$ cat src/rtl/fir_command_sequencer.sv
// Packet command sequencer between the SPI slave and the FIR filter: decodes
// 64-bit packets into filter runs, coefficient writes and status operations.
module fir_command_sequencer #(
    parameter int unsigned PACKET_SIZE     = 8,
    parameter int unsigned SAMPLES_NUM     = 2,
    parameter int unsigned SAMPLE_WIDTH    = 16,
    parameter int unsigned COEF_ADDR_WIDTH = 6,
    parameter int unsigned COEF_NUM        = 64,
    parameter int unsigned TIMEOUT_CYCLES  = 1024
) (
    input  logic                                clkIn,
    input  logic                                nResetIn,
    input  logic                                packetValidIn,
    input  logic [8*PACKET_SIZE-1:0]            packetIn,
    output logic                                firStartOut,
    output logic [SAMPLES_NUM*SAMPLE_WIDTH-1:0] firDataOut,
    input  logic                                firDoneIn,
    input  logic [8*PACKET_SIZE-1:0]            firResultIn,
    output logic                                coefWeOut,
    output logic [COEF_ADDR_WIDTH-1:0]          coefAddrOut,
    output logic [SAMPLE_WIDTH-1:0]             coefDataOut,
    output logic [8*PACKET_SIZE-1:0]            responseOut,
    output logic                                busyOut
);
    localparam int unsigned     PW         = 8 * PACKET_SIZE;
    localparam int unsigned     WD_W       = $clog2(TIMEOUT_CYCLES);
    localparam logic [WD_W-1:0] WD_LAST    = WD_W'(TIMEOUT_CYCLES - 1);
    localparam logic [8:0]      COEF_LIMIT = 9'(COEF_NUM);
    localparam logic [7:0]      OP_FILTER  = 8'h01;
    localparam logic [7:0]      OP_COEF    = 8'h02;
    localparam logic [7:0]      OP_STATUS  = 8'h03;
    localparam logic [7:0]      OP_CLEAR   = 8'h04;

    typedef enum logic [2:0] {
        S_IDLE,
        S_START,
        S_WAIT_DONE,
        S_COEF_WR,
        S_RESP
    } state_t;

    state_t                              state_q;
    logic                                pend_valid_q;
    logic [PW-1:0]                       pend_q;
    logic                                fir_start_q;
    logic [SAMPLES_NUM*SAMPLE_WIDTH-1:0] fir_data_q;
    logic                                coef_we_q;
    logic [COEF_ADDR_WIDTH-1:0]          coef_addr_q;
    logic [SAMPLE_WIDTH-1:0]             coef_data_q;
    logic [PW-1:0]                       response_q;
    logic [WD_W-1:0]                     wdog_q;
    logic                                flag_overrun_q;
    logic                                flag_illegal_q;
    logic                                flag_timeout_q;
    logic [15:0]                         frame_cnt_q;
    logic [7:0]                          drop_cnt_q;
    logic [7:0]                          illegal_cnt_q;

    logic [PW-1:0]           pkt;
    logic                    accept;
    logic [7:0]              opcode;
    logic [7:0]              arg;
    logic [SAMPLE_WIDTH-1:0] samp0;
    logic [SAMPLE_WIDTH-1:0] samp1;
    logic                    addr_ok;
    logic                    is_illegal;
    logic [PW-1:0]           status_word;
    logic                    unused_pkt_bits;

    // The pending slot always has priority over a packet arriving the same cycle.
    always_comb begin
        pkt        = pend_valid_q ? pend_q : packetIn;
        accept     = (state_q == S_IDLE) && (pend_valid_q || packetValidIn);
        opcode     = pkt[PW-1 -: 8];
        arg        = pkt[PW-9 -: 8];
        samp0      = pkt[PW-17 -: SAMPLE_WIDTH];
        samp1      = pkt[PW-17-SAMPLE_WIDTH -: SAMPLE_WIDTH];
        addr_ok    = ({1'b0, arg} < COEF_LIMIT);
        is_illegal = accept && ((opcode == OP_COEF) ? !addr_ok :
                                !(opcode inside {OP_FILTER, OP_STATUS, OP_CLEAR}));
        status_word = {8'h5A, 4'h0, pend_valid_q, flag_timeout_q, flag_illegal_q,
                       flag_overrun_q, frame_cnt_q, drop_cnt_q, illegal_cnt_q,
                       {(PW-48){1'b0}}};
    end

    assign unused_pkt_bits = ^pkt[PW-17-2*SAMPLE_WIDTH:0];

    always_ff @(posedge clkIn or negedge nResetIn) begin
        if (!nResetIn) begin
            state_q        <= S_IDLE;
            pend_valid_q   <= 1'b0;
            pend_q         <= '0;
            fir_start_q    <= 1'b0;
            fir_data_q     <= '0;
            coef_we_q      <= 1'b0;
            coef_addr_q    <= '0;
            coef_data_q    <= '0;
            response_q     <= '0;
            wdog_q         <= '0;
            flag_overrun_q <= 1'b0;
            flag_illegal_q <= 1'b0;
            flag_timeout_q <= 1'b0;
            frame_cnt_q    <= '0;
            drop_cnt_q     <= '0;
            illegal_cnt_q  <= '0;
        end else begin
            fir_start_q <= 1'b0;
            coef_we_q   <= 1'b0;

            case (state_q)
                S_IDLE: begin
                    if (accept && !is_illegal) begin
                        case (opcode)
                            OP_FILTER: begin
                                fir_data_q  <= {samp0, samp1};
                                fir_start_q <= 1'b1;
                                state_q     <= S_START;
                            end
                            OP_COEF: begin
                                coef_addr_q <= arg[COEF_ADDR_WIDTH-1:0];
                                coef_data_q <= samp0;
                                coef_we_q   <= 1'b1;
                                state_q     <= S_COEF_WR;
                            end
                            OP_STATUS: begin
                                response_q <= status_word;
                                state_q    <= S_RESP;
                            end
                            default: begin
                                flag_overrun_q <= 1'b0;
                                flag_illegal_q <= 1'b0;
                                flag_timeout_q <= 1'b0;
                                frame_cnt_q    <= '0;
                                drop_cnt_q     <= '0;
                                illegal_cnt_q  <= '0;
                                response_q     <= '0;
                            end
                        endcase
                    end
                end
                S_START: begin
                    wdog_q  <= '0;
                    state_q <= S_WAIT_DONE;
                end
                S_WAIT_DONE: begin
                    if (firDoneIn) begin
                        response_q  <= firResultIn;
                        frame_cnt_q <= frame_cnt_q + 16'd1;
                        state_q     <= S_IDLE;
                    end else if (wdog_q == WD_LAST) begin
                        flag_timeout_q <= 1'b1;
                        state_q        <= S_IDLE;
                    end else begin
                        wdog_q <= wdog_q + 1'b1;
                    end
                end
                default: state_q <= S_IDLE;
            endcase

            if (is_illegal) begin
                flag_illegal_q <= 1'b1;
                if (illegal_cnt_q != '1) illegal_cnt_q <= illegal_cnt_q + 8'd1;
            end

            // In IDLE a full slot drains this edge, so a new packet refills it without a drop.
            if (state_q == S_IDLE) begin
                if (pend_valid_q) begin
                    pend_valid_q <= packetValidIn;
                    if (packetValidIn) pend_q <= packetIn;
                end
            end else if (packetValidIn) begin
                if (!pend_valid_q) begin
                    pend_valid_q <= 1'b1;
                    pend_q       <= packetIn;
                end else begin
                    flag_overrun_q <= 1'b1;
                    if (drop_cnt_q != '1) drop_cnt_q <= drop_cnt_q + 8'd1;
                end
            end
        end
    end

    assign firStartOut = fir_start_q;
    assign firDataOut  = fir_data_q;
    assign coefWeOut   = coef_we_q;
    assign coefAddrOut = coef_addr_q;
    assign coefDataOut = coef_data_q;
    assign responseOut = response_q;
    assign busyOut     = (state_q != S_IDLE) || pend_valid_q;

endmodule

$ cat config.mk
export PLATFORM = ihp-sg13g2
export DESIGN_NAME = fir_command_sequencer
export DESIGN_NICKNAME = d
export VERILOG_FILES = /design/src/rtl/fir_command_sequencer.sv
export SDC_FILE = /design/constraint.sdc
export NUM_CORES = 1
export LEC_CHECK = 0
export BUFFER_PORTS_ARGS = -buffer_cell sg13g2_buf_1
export CAP_MARGIN = 20
export CELL_PAD_IN_SITES_DETAIL_PLACEMENT = 1
export CELL_PAD_IN_SITES_GLOBAL_PLACEMENT = 2
export CORE_MARGIN = 24
export CORE_UTILIZATION = 38
export CTS_BUF_LIST = sg13g2_buf_8
export DETAILED_ROUTE_END_ITERATION = 10
export PLACE_DENSITY_LB_ADDON = 0.1
export SLEW_MARGIN = 10
export SYNTH_ARGS = -nofsm -noshare
export SYNTH_HDL_FRONTEND = slang
export SYNTH_SLANG_ARGS = --single-unit
$ cat constraint.sdc
create_clock -name clkIn -period 1.7 [get_ports clkIn]
set_input_delay 0.17 -clock clkIn [delete_from_list [all_inputs] [get_ports clkIn]]
set_output_delay 0.17 -clock clkIn [all_outputs]
set_load 0.01 [all_outputs]
$ cat ihp-sg13g2_excerpts/config.mk
# Excerpt of ihp-sg13g2/config.mk
# A value set with ?= is a default, which the design's own settings replace.
export DONT_USE_CELLS += \
sg13g2_lgcp_1 \
sg13g2_sighold \
sg13g2_slgcp_1 \
sg13g2_dfrbp_2
export MIN_ROUTING_LAYER    ?= Metal2
export MAX_ROUTING_LAYER    ?= Metal5
$ cat ihp-sg13g2_excerpts/tech.lef
# Excerpt of ihp-sg13g2/lef/sg13g2_tech.lef
LAYER Metal1
  TYPE ROUTING ;
  DIRECTION HORIZONTAL ;
  PITCH 0.42 ;
  WIDTH 0.16 ;
END Metal1
LAYER Metal2
  TYPE ROUTING ;
  DIRECTION VERTICAL ;
  PITCH 0.48 ;
  WIDTH 0.20 ;
END Metal2
LAYER Metal3
  TYPE ROUTING ;
  DIRECTION HORIZONTAL ;
  PITCH 0.42 ;
  WIDTH 0.20 ;
END Metal3
LAYER Metal4
  TYPE ROUTING ;
  DIRECTION VERTICAL ;
  PITCH 0.48 ;
  WIDTH 0.20 ;
END Metal4
LAYER Metal5
  TYPE ROUTING ;
  DIRECTION HORIZONTAL ;
  PITCH 0.42 ;
  WIDTH 0.20 ;
END Metal5
# Excerpt of ihp-sg13g2/lef/sg13g2_stdcell.lef
SITE CoreSite
  CLASS CORE ;
  SIZE 0.48 BY 3.78 ;
END CoreSite
$ cat ihp-sg13g2_excerpts/setRC.tcl
# Excerpt of ihp-sg13g2/setRC.tcl
# Resistance in kohm and capacitance in pF, per um of wire. Final timing uses extracted values instead.
set_layer_rc -layer Metal2 -resistance 2.53519E-03 -capacitance 1.69121E-04
set_layer_rc -layer Metal3 -resistance 1.54329E-03 -capacitance 1.82832E-04
set_layer_rc -layer Metal4 -resistance 6.31424E-04 -capacitance 1.66454E-04
set_layer_rc -layer Metal5 -resistance 6.84051E-04 -capacitance 8.57431E-05
set_wire_rc -signal -resistance 2.07259E-03 -capacitance 1.73072E-04
set_wire_rc -clock -resistance 2.48603E-03 -capacitance 1.44812E-04
$ cat ihp-sg13g2_excerpts/cells.lib
/* An excerpt, not the whole library; the values are those that the flow read. It holds, for a
   selection of cell families, the type with the most instances after synthesis of the first run.
   Some cells of the worst setup path after synthesis of the first run are included. Some of that
   path's arcs have their delay table, in full. The other tables are samples, cut to their first
   index points. Other cells, attributes and tables are omitted. */
/* ihp-sg13g2/lib/sg13g2_stdcell_typ_1p20V_25C.lib */
library (sg13g2_stdcell_typ_1p20V_25C) {
  delay_model : table_lookup;
  capacitive_load_unit (1,pf);
  leakage_power_unit : "1pW";
  time_unit : "1ns";
  voltage_unit : "1V";
  nom_temperature : 25;
  nom_voltage : 1.2;
  operating_conditions (sg13g2_stdcell_typ_1p20V_25C) {
    process : 1;
    temperature : 25;
    voltage : 1.2;
  }
  power_lut_template (POWER_7x7ds1) {
    variable_1 : input_transition_time;
    variable_2 : total_output_net_capacitance;
  }
  lu_table_template (TIMING_DELAY_7x7ds1) {
    variable_1 : input_net_transition;
    variable_2 : total_output_net_capacitance;
  }
  power_lut_template (passive_POWER_7x1ds1) {
    variable_1 : input_transition_time;
  }
  cell (sg13g2_and2_1) {
    area : 9.072;
    pin (X) {
      direction : "output";
      function : "(A*B)";
      max_capacitance : 0.3;
      timing () {
        related_pin : "B";
        timing_sense : positive_unate;
        timing_type : combinational;
        cell_rise (TIMING_DELAY_7x7ds1) {
          index_1 ("0.0186, 0.0966, 0.174, 0.3294, 0.6408, 1.263, 2.5074");
          index_2 ("0.001, 0.0234, 0.039, 0.0648, 0.108, 0.18, 0.3");
          values ( \
            "0.0708644, 0.139707, 0.183297, 0.254913, 0.374553, 0.573992, 0.906072", \
            "0.101782, 0.171414, 0.21506, 0.286705, 0.406499, 0.60576, 0.938076", \
            "0.12286, 0.19369, 0.237393, 0.309169, 0.428788, 0.628273, 0.960245", \
            "0.153264, 0.226618, 0.270243, 0.341977, 0.461873, 0.661303, 0.993491", \
            "0.194895, 0.275986, 0.319144, 0.390797, 0.510158, 0.709518, 1.04161", \
            "0.249501, 0.343695, 0.388548, 0.460117, 0.57928, 0.778562, 1.11102", \
            "0.321032, 0.436225, 0.485923, 0.559083, 0.679413, 0.879465, 1.2122" \
          );
        }
      }
    }
    pin (A) {
      direction : "input";
      capacitance : 0.00254256;
      rise_capacitance : 0.00254437;
      fall_capacitance : 0.00254074;
    }
    pin (B) {
      direction : "input";
      capacitance : 0.00253612;
      rise_capacitance : 0.0025895;
      fall_capacitance : 0.00248274;
    }
  }
  cell (sg13g2_dfrbpq_1) {
    area : 48.9888;
    cell_leakage_power : 510.516;
    pin (Q) {
      direction : "output";
      function : "IQ";
      max_capacitance : 0.3;
      timing () {
        related_pin : "CLK";
        timing_sense : non_unate;
        timing_type : rising_edge;
        cell_rise (TIMING_DELAY_7x7ds1) {
          index_1 ("0.0186, 0.0966, 0.174, 0.3294, 0.6408, 1.263, 2.5074");
          index_2 ("0.001, 0.0234, 0.039, 0.0648, 0.108, 0.18, 0.3");
          values ( \
            "0.156312, 0.221556, 0.264872, 0.336742, 0.456284, 0.655461, 0.98727", \
            "0.193883, 0.259702, 0.303134, 0.374646, 0.494267, 0.693571, 1.02603", \
            "0.219552, 0.28525, 0.328671, 0.400172, 0.519756, 0.718981, 1.05283", \
            "0.258003, 0.323679, 0.367198, 0.438686, 0.558207, 0.75734, 1.0894", \
            "0.313349, 0.378983, 0.422406, 0.494019, 0.613563, 0.812697, 1.14462", \
            "0.389671, 0.455303, 0.498808, 0.570266, 0.689911, 0.889149, 1.22102", \
            "0.492522, 0.55849, 0.601935, 0.673454, 0.793027, 0.992345, 1.32417" \
          );
        }
      }
    }
    pin (CLK) {
      direction : "input";
      capacitance : 0.00276968;
      rise_capacitance : 0.00296935;
      fall_capacitance : 0.00253673;
      internal_power () {
        rise_power (passive_POWER_7x1ds1) {
          index_1 ("0.0186, 0.0966, 0.174");
          values ( \
            "0.0110468, 0.0106605, 0.0106869" \
          );
        }
      }
    }
    pin (D) {
      direction : "input";
      capacitance : 0.00141962;
      rise_capacitance : 0.00140953;
      fall_capacitance : 0.00142972;
    }
    pin (RESET_B) {
      direction : "input";
      capacitance : 0.00508666;
      rise_capacitance : 0.00509659;
      fall_capacitance : 0.00507838;
    }
    ff (IQ,IQN) {
      clear : "RESET_B'";
      clocked_on : "CLK";
      next_state : "D";
    }
  }
  cell (sg13g2_mux2_1) {
    area : 18.144;
    cell_leakage_power : 246.339;
    pin (X) {
      direction : "output";
      function : "(!S*A0)+(S*A1)";
      max_capacitance : 0.3;
      internal_power () {
        related_pin : "S";
        rise_power (POWER_7x7ds1) {
          index_1 ("0.0186, 0.0966, 0.174");
          index_2 ("0.001, 0.0234");
          values ( \
            "0.00907677, 0.00945737", \
            "0.00898543, 0.00934673", \
            "0.00895423, 0.00924473" \
          );
        }
      }
    }
    pin (A0) {
      direction : "input";
      capacitance : 0.00278055;
      rise_capacitance : 0.00282301;
      fall_capacitance : 0.00273808;
    }
    pin (A1) {
      direction : "input";
      capacitance : 0.00288461;
      rise_capacitance : 0.0029269;
      fall_capacitance : 0.00284232;
    }
    pin (S) {
      direction : "input";
      capacitance : 0.00505031;
      rise_capacitance : 0.00509659;
      fall_capacitance : 0.00500403;
    }
  }
  cell (sg13g2_nand2_1) {
    area : 7.2576;
    cell_leakage_power : 81.2456;
    pin (Y) {
      direction : "output";
      function : "!(A*B)";
      max_capacitance : 0.3;
    }
    pin (A) {
      direction : "input";
      capacitance : 0.00288593;
      rise_capacitance : 0.00292764;
      fall_capacitance : 0.00284422;
    }
    pin (B) {
      direction : "input";
      capacitance : 0.00297812;
      rise_capacitance : 0.00309603;
      fall_capacitance : 0.0028602;
    }
  }
}
### Word level (Yosys, flattened, before mapping)

Cells that the tools add are included.

| cells by class | value |
|---|---|
| add/sub/neg operators | 4 |
| magnitude comparators | 1 |
| reduce and logical (&&, ||, !) cells | 27 |
| equal/unequal tests | 21 |
| muxes and demuxes | 56 |

Operator list:

| operator | number |
|---|---|
| two-way mux 64 bit | 7 |
| case mux 64 bit (2 select lines) | 2 |
| two-way mux 8 bit | 12 |
| two-way mux 16 bit | 3 |
| case mux 16 bit (2 select lines) | 1 |
| two-way mux 1 bit | 22 |
| two-way mux 10 bit | 2 |
| case mux 10 bit (2 select lines) | 1 |
| case mux 3 bit (3 select lines) | 2 |
| AND reduction 3 bit | 6 |
| adder 16 x 1 -> 16 bit (second input constant) | 1 |
| adder 8 x 1 -> 8 bit (second input constant) | 2 |
| equality test 8 x 2 -> 1 bit (second input constant) | 2 |
| != test 2 bit (second input constant) | 8 |
| != test 8 bit (second input constant) | 2 |
| adder 10 x 1 -> 10 bit (second input constant) | 1 |
| equality test 10 bit (second input constant) | 1 |
| nonzero test 2 bit | 5 |
| two-way mux 3 bit | 3 |
| equality test 8 x 1 -> 1 bit (second input constant) | 1 |
| equality test 8 x 3 -> 1 bit (second input constant) | 1 |
| less-than comparator 8 x 7 -> 1 bit (second input constant) | 1 |
| AND reduction 4 bit | 2 |
| nonzero test 3 bit | 2 |
| other kinds (13) | 19 |

| storage, ports and cells | value |
|---|---|
| output and inout port bits | 121 |
| bits of input ports | 132 |
| word-level logic and storage cells | 125 |
| register bits | 217 |

### Logic depth before layout (Yosys ltp)

Gate-level depths: netlist of the first run.

| logic depth | value |
|---|---|
| depth after elaboration | 14 |
| mapped depth | 11 |
| mapped depth without buffers | 6 |

### Worst setup path after synthesis of the first run

OpenSTA, ideal clock, no wires.

| path | value |
|---|---|
| path type | register to register |
| start | register pend_valid_q |
| end | register response_q[0] (netlist: responseOut[0]) |
| required time | 1582 ps |
| setup time | 118 ps |
| path buffers | 3 |
| slack | 321 ps |
| arrival | 1261 ps |
| stages on the path, launching flop included | 10 |
| period minus slack after synthesis | 1379 ps |
| cells stage by stage | dfrbpq_1 buf_16 nor2b_1 a21oi_2 nor4_2 and2_1 o21ai_1 buf_8 buf_16 mux2_1 |

| on the way | value |
|---|---|
| longest elaborated chain between the ends | 10 |
| elaborated cells between the ends (all ways) | 19 |
| those cells by class | 1 x order compare; 6 x eq/ne; 2 x mux; 10 x reduce/logical |

Ends and longest elaborated chain:

| what | line | text |
|---|---|---|
| from (decl) | 43 | `logic pend_valid_q;` |
| from (signal assigned) | 168 | `pend_valid_q <= packetValidIn;` |
| branches (longest 9 deep; another with less-than comparator 8 x 7 -> 1 bit) | -- |  |
| AND reduction 4 bit (no line) (*) | -- |  |
| to (signal assigned) | 126 | `response_q <= status_word;` |
| to (signal assigned) | 147 | `response_q <= firResultIn;` |
| to (decl) | 50 | `logic [PW-1:0] response_q;` |

Mark *: on every way between the ends. The select of a mux whose other input is x is not followed.
A chain may end at the register's enable or synchronous reset.

### Worst setup path in the final report of the first run

| path | value |
|---|---|
| start | register pend_valid_q |
| end | register frame_cnt_q[9] |

| on the way | value |
|---|---|
| longest elaborated chain between the ends | 10 |
| elaborated cells between the ends (all ways) | 19 |
| those cells by class | 1 x order compare; 6 x eq/ne; 2 x mux; 10 x reduce/logical |

Ends and longest elaborated chain:

| what | line | text |
|---|---|---|
| branches (longest 9 deep; another with less-than comparator 8 x 7 -> 1 bit) | -- |  |
| AND reduction 4 bit (no line) (*) | -- |  |
| to (signal assigned) | 148 | `frame_cnt_q <= frame_cnt_q + 16'd1;` |
| to (decl) | 55 | `logic [15:0] frame_cnt_q;` |

Marked as above.

### Cells and area after synthesis of the first run, for the excerpt's cell types

Cells by type:

| library cell | number | area (µm²) |
|---|---|---|
| dfrbpq_1 | 217 | 10630.6 |
| mux2_1 | 171 | 3102.6 |
| nand2_1 | 92 | 667.7 |
| and2_1 | 34 | 308.4 |
| types not in the excerpt (32) | 422 | 4392.5 |
| all cells | 936 | 19101.8 |

### Worst setup path after synthesis of the first run, arc by arc

OpenSTA, ideal clock, no wires.

| launch | value |
|---|---|
| path type | register to register |
| launch clock arrival | 0.0000 ns |

Arc by arc:

| library cell | pins | edge in and out | slew at the input (ns) | load capacitance (pF) | arc delay (ns) |
|---|---|---|---|---|---|
| dfrbpq_1 | CLK to Q | rise to rise | 0.0000 | 0.0173 | 0.1948 |
| buf_16 | A to X | rise to rise | 0.0798 | 0.0284 | 0.0910 |
| nor2b_1 | B_N to Y | rise to rise | 0.0239 | 0.0062 | 0.1045 |
| a21oi_2 | A2 to Y | rise to fall | 0.0708 | 0.0167 | 0.0949 |
| nor4_2 | B to Y | fall to rise | 0.0737 | 0.0146 | 0.2059 |
| and2_1 | B to X | rise to rise | 0.1849 | 0.0060 | 0.1409 |
| o21ai_1 | A1 to Y | rise to fall | 0.0418 | 0.0084 | 0.0867 |
| buf_8 | A to X | fall to fall | 0.0702 | 0.1206 | 0.1302 |
| buf_16 | A to X | fall to fall | 0.0608 | 0.0500 | 0.0920 |
| mux2_1 | S to X | fall to rise | 0.0266 | 0.0014 | 0.1203 |

| end of the path | value |
|---|---|
| arrival | 1.2613 ns |
| required time | 1.5818 ns |
| slack | 0.3205 ns |

==> impl_metrics.yaml, run 1 <==
power:
  power.share.clock_pct: 21.3
  irDropWorstVdd_mv: 7.33
  pwr-share-comb_pct: 10.6
  p_seq_share_pct: 68.1
  p_sw_share_pct: 18.1
  power.internal_mw: 10.5
  power.switching_mw: 2.32
  powerDensity_nw_per_um2: 587
  p_leak_nw: 1730
global_routing:
  grt_pass1_wl_um: 63200
  antenna_found_initial: 0
  grt_pass1_vias: 8554
  grt_usage_pct: 7.37
  grt_max_degree: 9
  gr-total-overflow: 0
final_layout:
  post-route-util_pct: 44.3
  diodes: 0
  fillers: 3270
  areaGrowthSynthToFinish_pct: 14.0
  final_layout_size_suffix_gt1_share_pct: 7.55
  nNetsFinal: 1391
worst_setup_path:
  cp-start-kind: "register"
  r2r_slack_ps: 130
  crit_fanout: 7
  required_ps: 1850
  worst_setup_path_end_kind: "register"
  crit_buf_inv: 2
  r2r_cells: 8
  r2r_start: "pend_valid_q$_DFFE_PN0P_"
  critPathArrivalTime_ps: 1720
  crit_slowest_cell: "nor4_1"
  critical_path.endpoint: "frame_cnt_q[9]$_DFFE_PN0P_"
  crit_chain: "buf_2 > nor4_2 > a21oi_2 > nor4_1 > o21ai_1 > buf_1 > o21ai_1 > o21ai_1"
  critPathKind: "reg2reg"
  cp_slowest_stage_delay_ps: 330
  cp-startpoint: "pend_valid_q$_DFFE_PN0P_"
  crit_top_cell: "o21ai_1"
  cp.depth: 8
  r2r-end: "frame_cnt_q[9]$_DFFE_PN0P_"
  cp_top_family: "simple AND/OR/NAND/NOR gates"
sta:
  fmax_mhz: 637
  max_slew_margin_pct: 86.5
  fin_crit_sh_pct: 92.3
  hold_violations: 0
  rsz0062_at_grt: "no"
  setup_ws_ps: 130
  fin_worst_skew_ps: 10.0
  min_period_ps: 1570
  drv_fanout: 0
  setup_viol: 0
  fin_tns_setup_ps: 0
  worst_pin_slew_ps: 337
  final-max-slew-violation-count: 0
floorplanning:
  die_y_um: 272
  core-area_um2: 49100
  start_util_pct: 38.9
  pin_count: 253
  die_w_um: 272
  rows: 58
  tap_cells: 0
  dieArea_um2: 74100
routing:
  finalWirelength_um: 42600
  dr.pass1.iters: 5
  wl_per_cell_um: 33.9
  wl_metal3_um: 19800
  ant_nets: 0
  vias: 7632
  initialDrtViolationCount: 338
  drc: 0
  metal4RoutedLength_um: 312
  metal2_length_um: 22500
  routed_via_density: 6.06
logic_synthesis:
  synthTopCellsByCount: "217 x dfrbpq_1, 171 x mux2_1, 92 x nand2_1"
  syn_area_um2: 19100
  syn-num-nets: 1068
  yosysSeqAreaShare_pct: 55.7
  synth.area.top_cells: "dfrbpq_1 56%, mux2_1 16%, o21ai_1 3.9%"
  synth_cell_type_count: 36
  ys.warnings.count: 1
  synth.most_common_cell: "dfrbpq_1"
  synth_area_leader_cell: "dfrbpq_1"
  syn_area_per_cell_um2: 20.4
  ys_ff_latch: 217
  ys.flop_type: "dfrbpq_1"
  synth_top_area_share_pct: 55.7
  netlist_instances: 936
hold_path:
  hold_class: "in2reg"
status:
  status: "completed"
clock_tree:
  clock_latency_ps: 270
  h-tree-depth: 2
  clock_sinks: 217
  root_buffer: "buf_8"
  cts_buffers: 33
  clk_pin_slew_worst_paths_ps: 30
  cts_tree: "done"
  clock_path_buffers: 3
flow_run:
  max_cap_viol_count: 0
place:
  place_ws_ps: -23.9
  hpwl_um: 34100
  place_congestion: 0.524
  io_buffer_count: 236
## how the worst min path moves through the flow
stage	from	endpoint	slack [ps]	cells after the start
after floorplan	nResetIn	coefAddrOut[0]$_DFFE_PN0P_	270	0
after global placement	firDataOut[11]$_DFFE_PN0P_	firDataOut[11]$_DFFE_PN0P_	270	2
after detailed placement	firDataOut[12]$_DFFE_PN0P_	firDataOut[12]$_DFFE_PN0P_	280	2
after CTS	packetIn[20]	pend_q[20]$_DFFE_PN0P_	70	2
after global routing	packetIn[23]	pend_q[23]$_DFFE_PN0P_	60	2
final	packetIn[20]	pend_q[20]$_DFFE_PN0P_	100	2
## sequential cells by signal (all words and copies together), names as in the netlist, 3 cells and up
register       flops
illegal_cnt_q      8
wdog_q            10
responseOut       64
pend_q            48
firDataOut        32
frame_cnt_q       16
coefAddrOut        6
drop_cnt_q         8
coefDataOut       16
state_q            3
## worst register-to-register path: stages (launching register included)
cell and delay [ps]:
dfrbpq_1 190, buf_2 110, nor4_2 170, a21oi_2 100
nor4_1 340, o21ai_1 160, buf_1 180, o21ai_1 130
o21ai_1 70
## logic make-up after synthesis
family / count (synthesis) / share of synthesized area, %
AND/OR/NAND/NOR: 274 / 12.7
flip-flops: 217 / 55.7
multiplexers: 175 / 16.7
AO/OA/AOI/OAI: 164 / 8.44
buffers and inverters: 98 / 5.95
XOR/XNOR: 8 / 0.608
## metrics by stage
| step | std cells | hold slack (ps) | instance area [µm²] | total power [mW] |
|---|---|---|---|---|
| final | 1259 | 97.9 | 21800 | 12.8 |
| after global placement | 1221 | 272 | 20900 | 10.1 |
| after detailed placement | 1221 | 275 | 20900 | 10.2 |
| after CTS | 1256 | 70.1 | 21700 | 12.9 |
| after global routing | 1259 | 63.9 | 21800 | 13.3 |
| after floorplan | 936 | 267 | 19100 | 9.63 |
## repair_timing
action	4_1_cts	5_1_grt
setup buffers	0	3
hold buffers	0	0
gates cloned	0	0
resized for setup	3	6
setup endpoints to repair	26	131
pin swaps	0	2
## routing by layer
metal   up-vias  share of wire [%]  track usage (%)
Metal5        -                  0                0
Metal4        0               0.73                0
Metal3       26                 46             12.4
Metal2     3531                 53             17.6
Metal1     4075                  -                -
## power by group through the flow
stage               logic (mW)  registers (mW)  clock network (mW)
detailed placement        1.37            8.79                   0
global route              1.52            8.80                2.99
global placement          1.35            8.76                   0
floorplan                0.954            8.67                   0
CTS                       1.38            8.72                2.79
finish                    1.35            8.71                2.73
## cells in the final DEF (no fill, tap or decap), types with 34 or more instances in the layout
cell	netlist	final
nand2_1	92	91
buf_1	44	328
buf_8	7	40
a21oi_1	48	48
and2_1	34	34
dfrbpq_1	217	217
o21ai_1	83	83
nor2_1	37	37
mux2_1	171	171
## final cells by class
class                      instances  area, µm²  share of cell area, %
clock inverter                     2       23.6                  0.108
multi-input combinational        621       7350                   33.7
clock buffer                      33        778                   3.57
sequential                       217      10600                   48.8
timing repair buffer             369       2910                   13.4
inverter                          17       92.5                  0.425
(Power assumes the default switching activity.)
==> run 2, diff against run 1 <==
--- a/config.mk
+++ b/config.mk
@@ -9,11 +9,12 @@
 export CAP_MARGIN = 20
 export CELL_PAD_IN_SITES_DETAIL_PLACEMENT = 1
 export CELL_PAD_IN_SITES_GLOBAL_PLACEMENT = 2
+export CORE_ASPECT_RATIO = 0.8
 export CORE_MARGIN = 24
-export CORE_UTILIZATION = 38
+export CORE_UTILIZATION = 41
 export CTS_BUF_LIST = sg13g2_buf_8
 export DETAILED_ROUTE_END_ITERATION = 10
-export PLACE_DENSITY_LB_ADDON = 0.1
+export PLACE_DENSITY = 0.95
 export SLEW_MARGIN = 10
 export SYNTH_ARGS = -nofsm -noshare
 export SYNTH_HDL_FRONTEND = slang
==> constraint.sdc (replaced) <==
create_clock -name clkIn -period 2 [get_ports clkIn]
set_input_delay 0.2 -clock clkIn [delete_from_list [all_inputs] [get_ports clkIn]]
set_output_delay 0.2 -clock clkIn [all_outputs]
set_load 0.01 [all_outputs]
==> impl_metrics.yaml, run 2 (synthesis gave the netlist of run 1 again) <==
status:
  status: "completed"
sta:
  worst_pin_slew_ps: 518
  rsz0062_at_grt: "no"
  fin_crit_sh_pct: 85.6
  min_period_ps: 1710
  final-max-slew-violation-count: 0
  max_slew_margin_pct: 79.4
  drv_fanout: 0
  fmax_mhz: 584
  fin_hold_ws_ps: 132
  fin_worst_skew_ps: 9.90
  fin_tns_setup_ps: 0
  setup_viol: 0
  hold_violations: 0
routing:
  wl_per_cell_um: 34.1
  initialDrtViolationCount: 380
  metal4RoutedLength_um: 711
  wl_metal3_um: 17200
  finalWirelength_um: 43000
  drc: 0
  ant_nets: 0
  metal2_length_um: 25100
  vias: 7890
  dr.pass1.iters: 4
  routed_via_density: 6.26
global_routing:
  gr-total-overflow: 0
  grt_max_degree: 9
  grt_pass1_vias: 8503
  grt_pass1_wl_um: 64300
  grt_usage_pct: 7.88
  antenna_found_initial: 0
worst_setup_path:
  critPathKind: "reg2reg"
  required_ps: 2150
  cp-start-kind: "register"
  r2r_cells: 8
  r2r-end: "responseOut[62]$_DFFE_PN0P_"
  r2r_start: "pend_valid_q$_DFFE_PN0P_"
  worst_setup_path_end_kind: "register"
  r2r_slack_ps: 290
  crit_fanout: 8
  critPathArrivalTime_ps: 1870
floorplanning:
  start_util_pct: 41.9
  tap_cells: 0
  die_y_um: 241
  die_w_um: 289
  pin_count: 253
  rows: 50
  core-area_um2: 45500
  dieArea_um2: 69700
power:
  irDropWorstVdd_mv: 5.81
  p_leak_nw: 1490
  powerDensity_nw_per_um2: 502
final_layout:
  final_layout_size_suffix_gt1_share_pct: 6.19
  largest_reg_flops: 64
  nNetsFinal: 1392
  final_common_cell: "buf_1"
  areaGrowthSynthToFinish_pct: 13.7
  diodes: 0
  final_cell_mix: "344 x buf_1, 217 x dfrbpq_1, 171 x mux2_1"
clock_tree:
  cts_tree: "done"
  postCtsHoldBufs: 0
  root_buffer: "buf_8"
  clk_pin_slew_worst_paths_ps: 30
  h-tree-depth: 2
  clock_latency_ps: 270
  postCtsSetupBuffers: 1
  clock_sinks: 217
  clock_path_buffers: 3
  ctsResizeCount: 0
  cts_buffers: 33
hold_path:
  worst_hold_path.num_cells: 2
  hp-start: "packetIn[21]"
  holdPathEnd: "pend_q[21]$_DFFE_PN0P_"
  hold_class: "in2reg"
place:
  io_buffer_count: 236
  place_congestion: 0.557
  hpwl_um: 35000
flow_run:
  max_cap_viol_count: 0
[run 2: changes by cell type in the layout (fill, tap and decap cells not counted)]
cell	delta
buf_4	-5
buf_1	+16
buf_2	-10
nor3_2	-1
nor3_1	+1
nand2_2	-1
nand2_1	+1
[run 2: routing by layer]
layer | vias up | share of wire (%) | global-route usage [%]
Metal2 | 3722 | 58 | 21.3
Metal4 | 0 | 1.7 | 0
Metal1 | 4071 | - | -
Metal5 | - | 0 | 0
Metal3 | 97 | 40 | 11.4
[run 2: power breakdown]
group | total (mW) | switching, mW | internal, mW
Clock | 2.31 | 1.08 | 1.23
Combinational | 1.18 | 0.569 | 0.610
Sequential | 7.42 | 0.360 | 7.05
[run 2: per-stage QoR]
step / total power [mW] / cell area, µm² / util (%) / instances / setup slack, ps
after floorplan: 8.18 / 19100 / - / 936 / 621
after global placement: 8.57 / 20900 / 45.9 / 1223 / 28.9
after detailed placement: 8.66 / 20900 / 45.9 / 1224 / 0.177
after CTS: 11.0 / 21700 / 47.7 / 1260 / 273
after global routing: 11.3 / 21700 / 47.7 / 1260 / 140
final: 10.9 / 21700 / 47.7 / 1260 / 288
[run 2: worst max path at each step]
stage | from | to
finish | pend_valid_q$_DFFE_PN0P_ | responseOut[62]$_DFFE_PN0P_
detailed placement | pend_valid_q$_DFFE_PN0P_ | responseOut[36]$_DFFE_PN0P_
global placement | pend_valid_q$_DFFE_PN0P_ | responseOut[47]$_DFFE_PN0P_
global route | pend_valid_q$_DFFE_PN0P_ | coefAddrOut[2]$_DFFE_PN0P_
floorplan | pend_valid_q$_DFFE_PN0P_ | responseOut[0]$_DFFE_PN0P_
CTS | pend_valid_q$_DFFE_PN0P_ | responseOut[62]$_DFFE_PN0P_
[run 2: final cells by class]
class	count	area (µm²)
clock buffers	33	778
clock inverters	2	23.6
multi-input cells	621	7340
flip-flops and latches	217	10600
repair buffers	370	2870
fillers	3014	23800
inverters	17	92.5
[run 2: worst max-delay path, stage by stage, from the launching register on]
cell	delay, ps
dfrbpq_1	270
buf_8	130
nor2b_1	110
a21oi_2	120
or4_1	360
buf_2	170
nor2_1	190
a21o_1	140
mux2_1	100
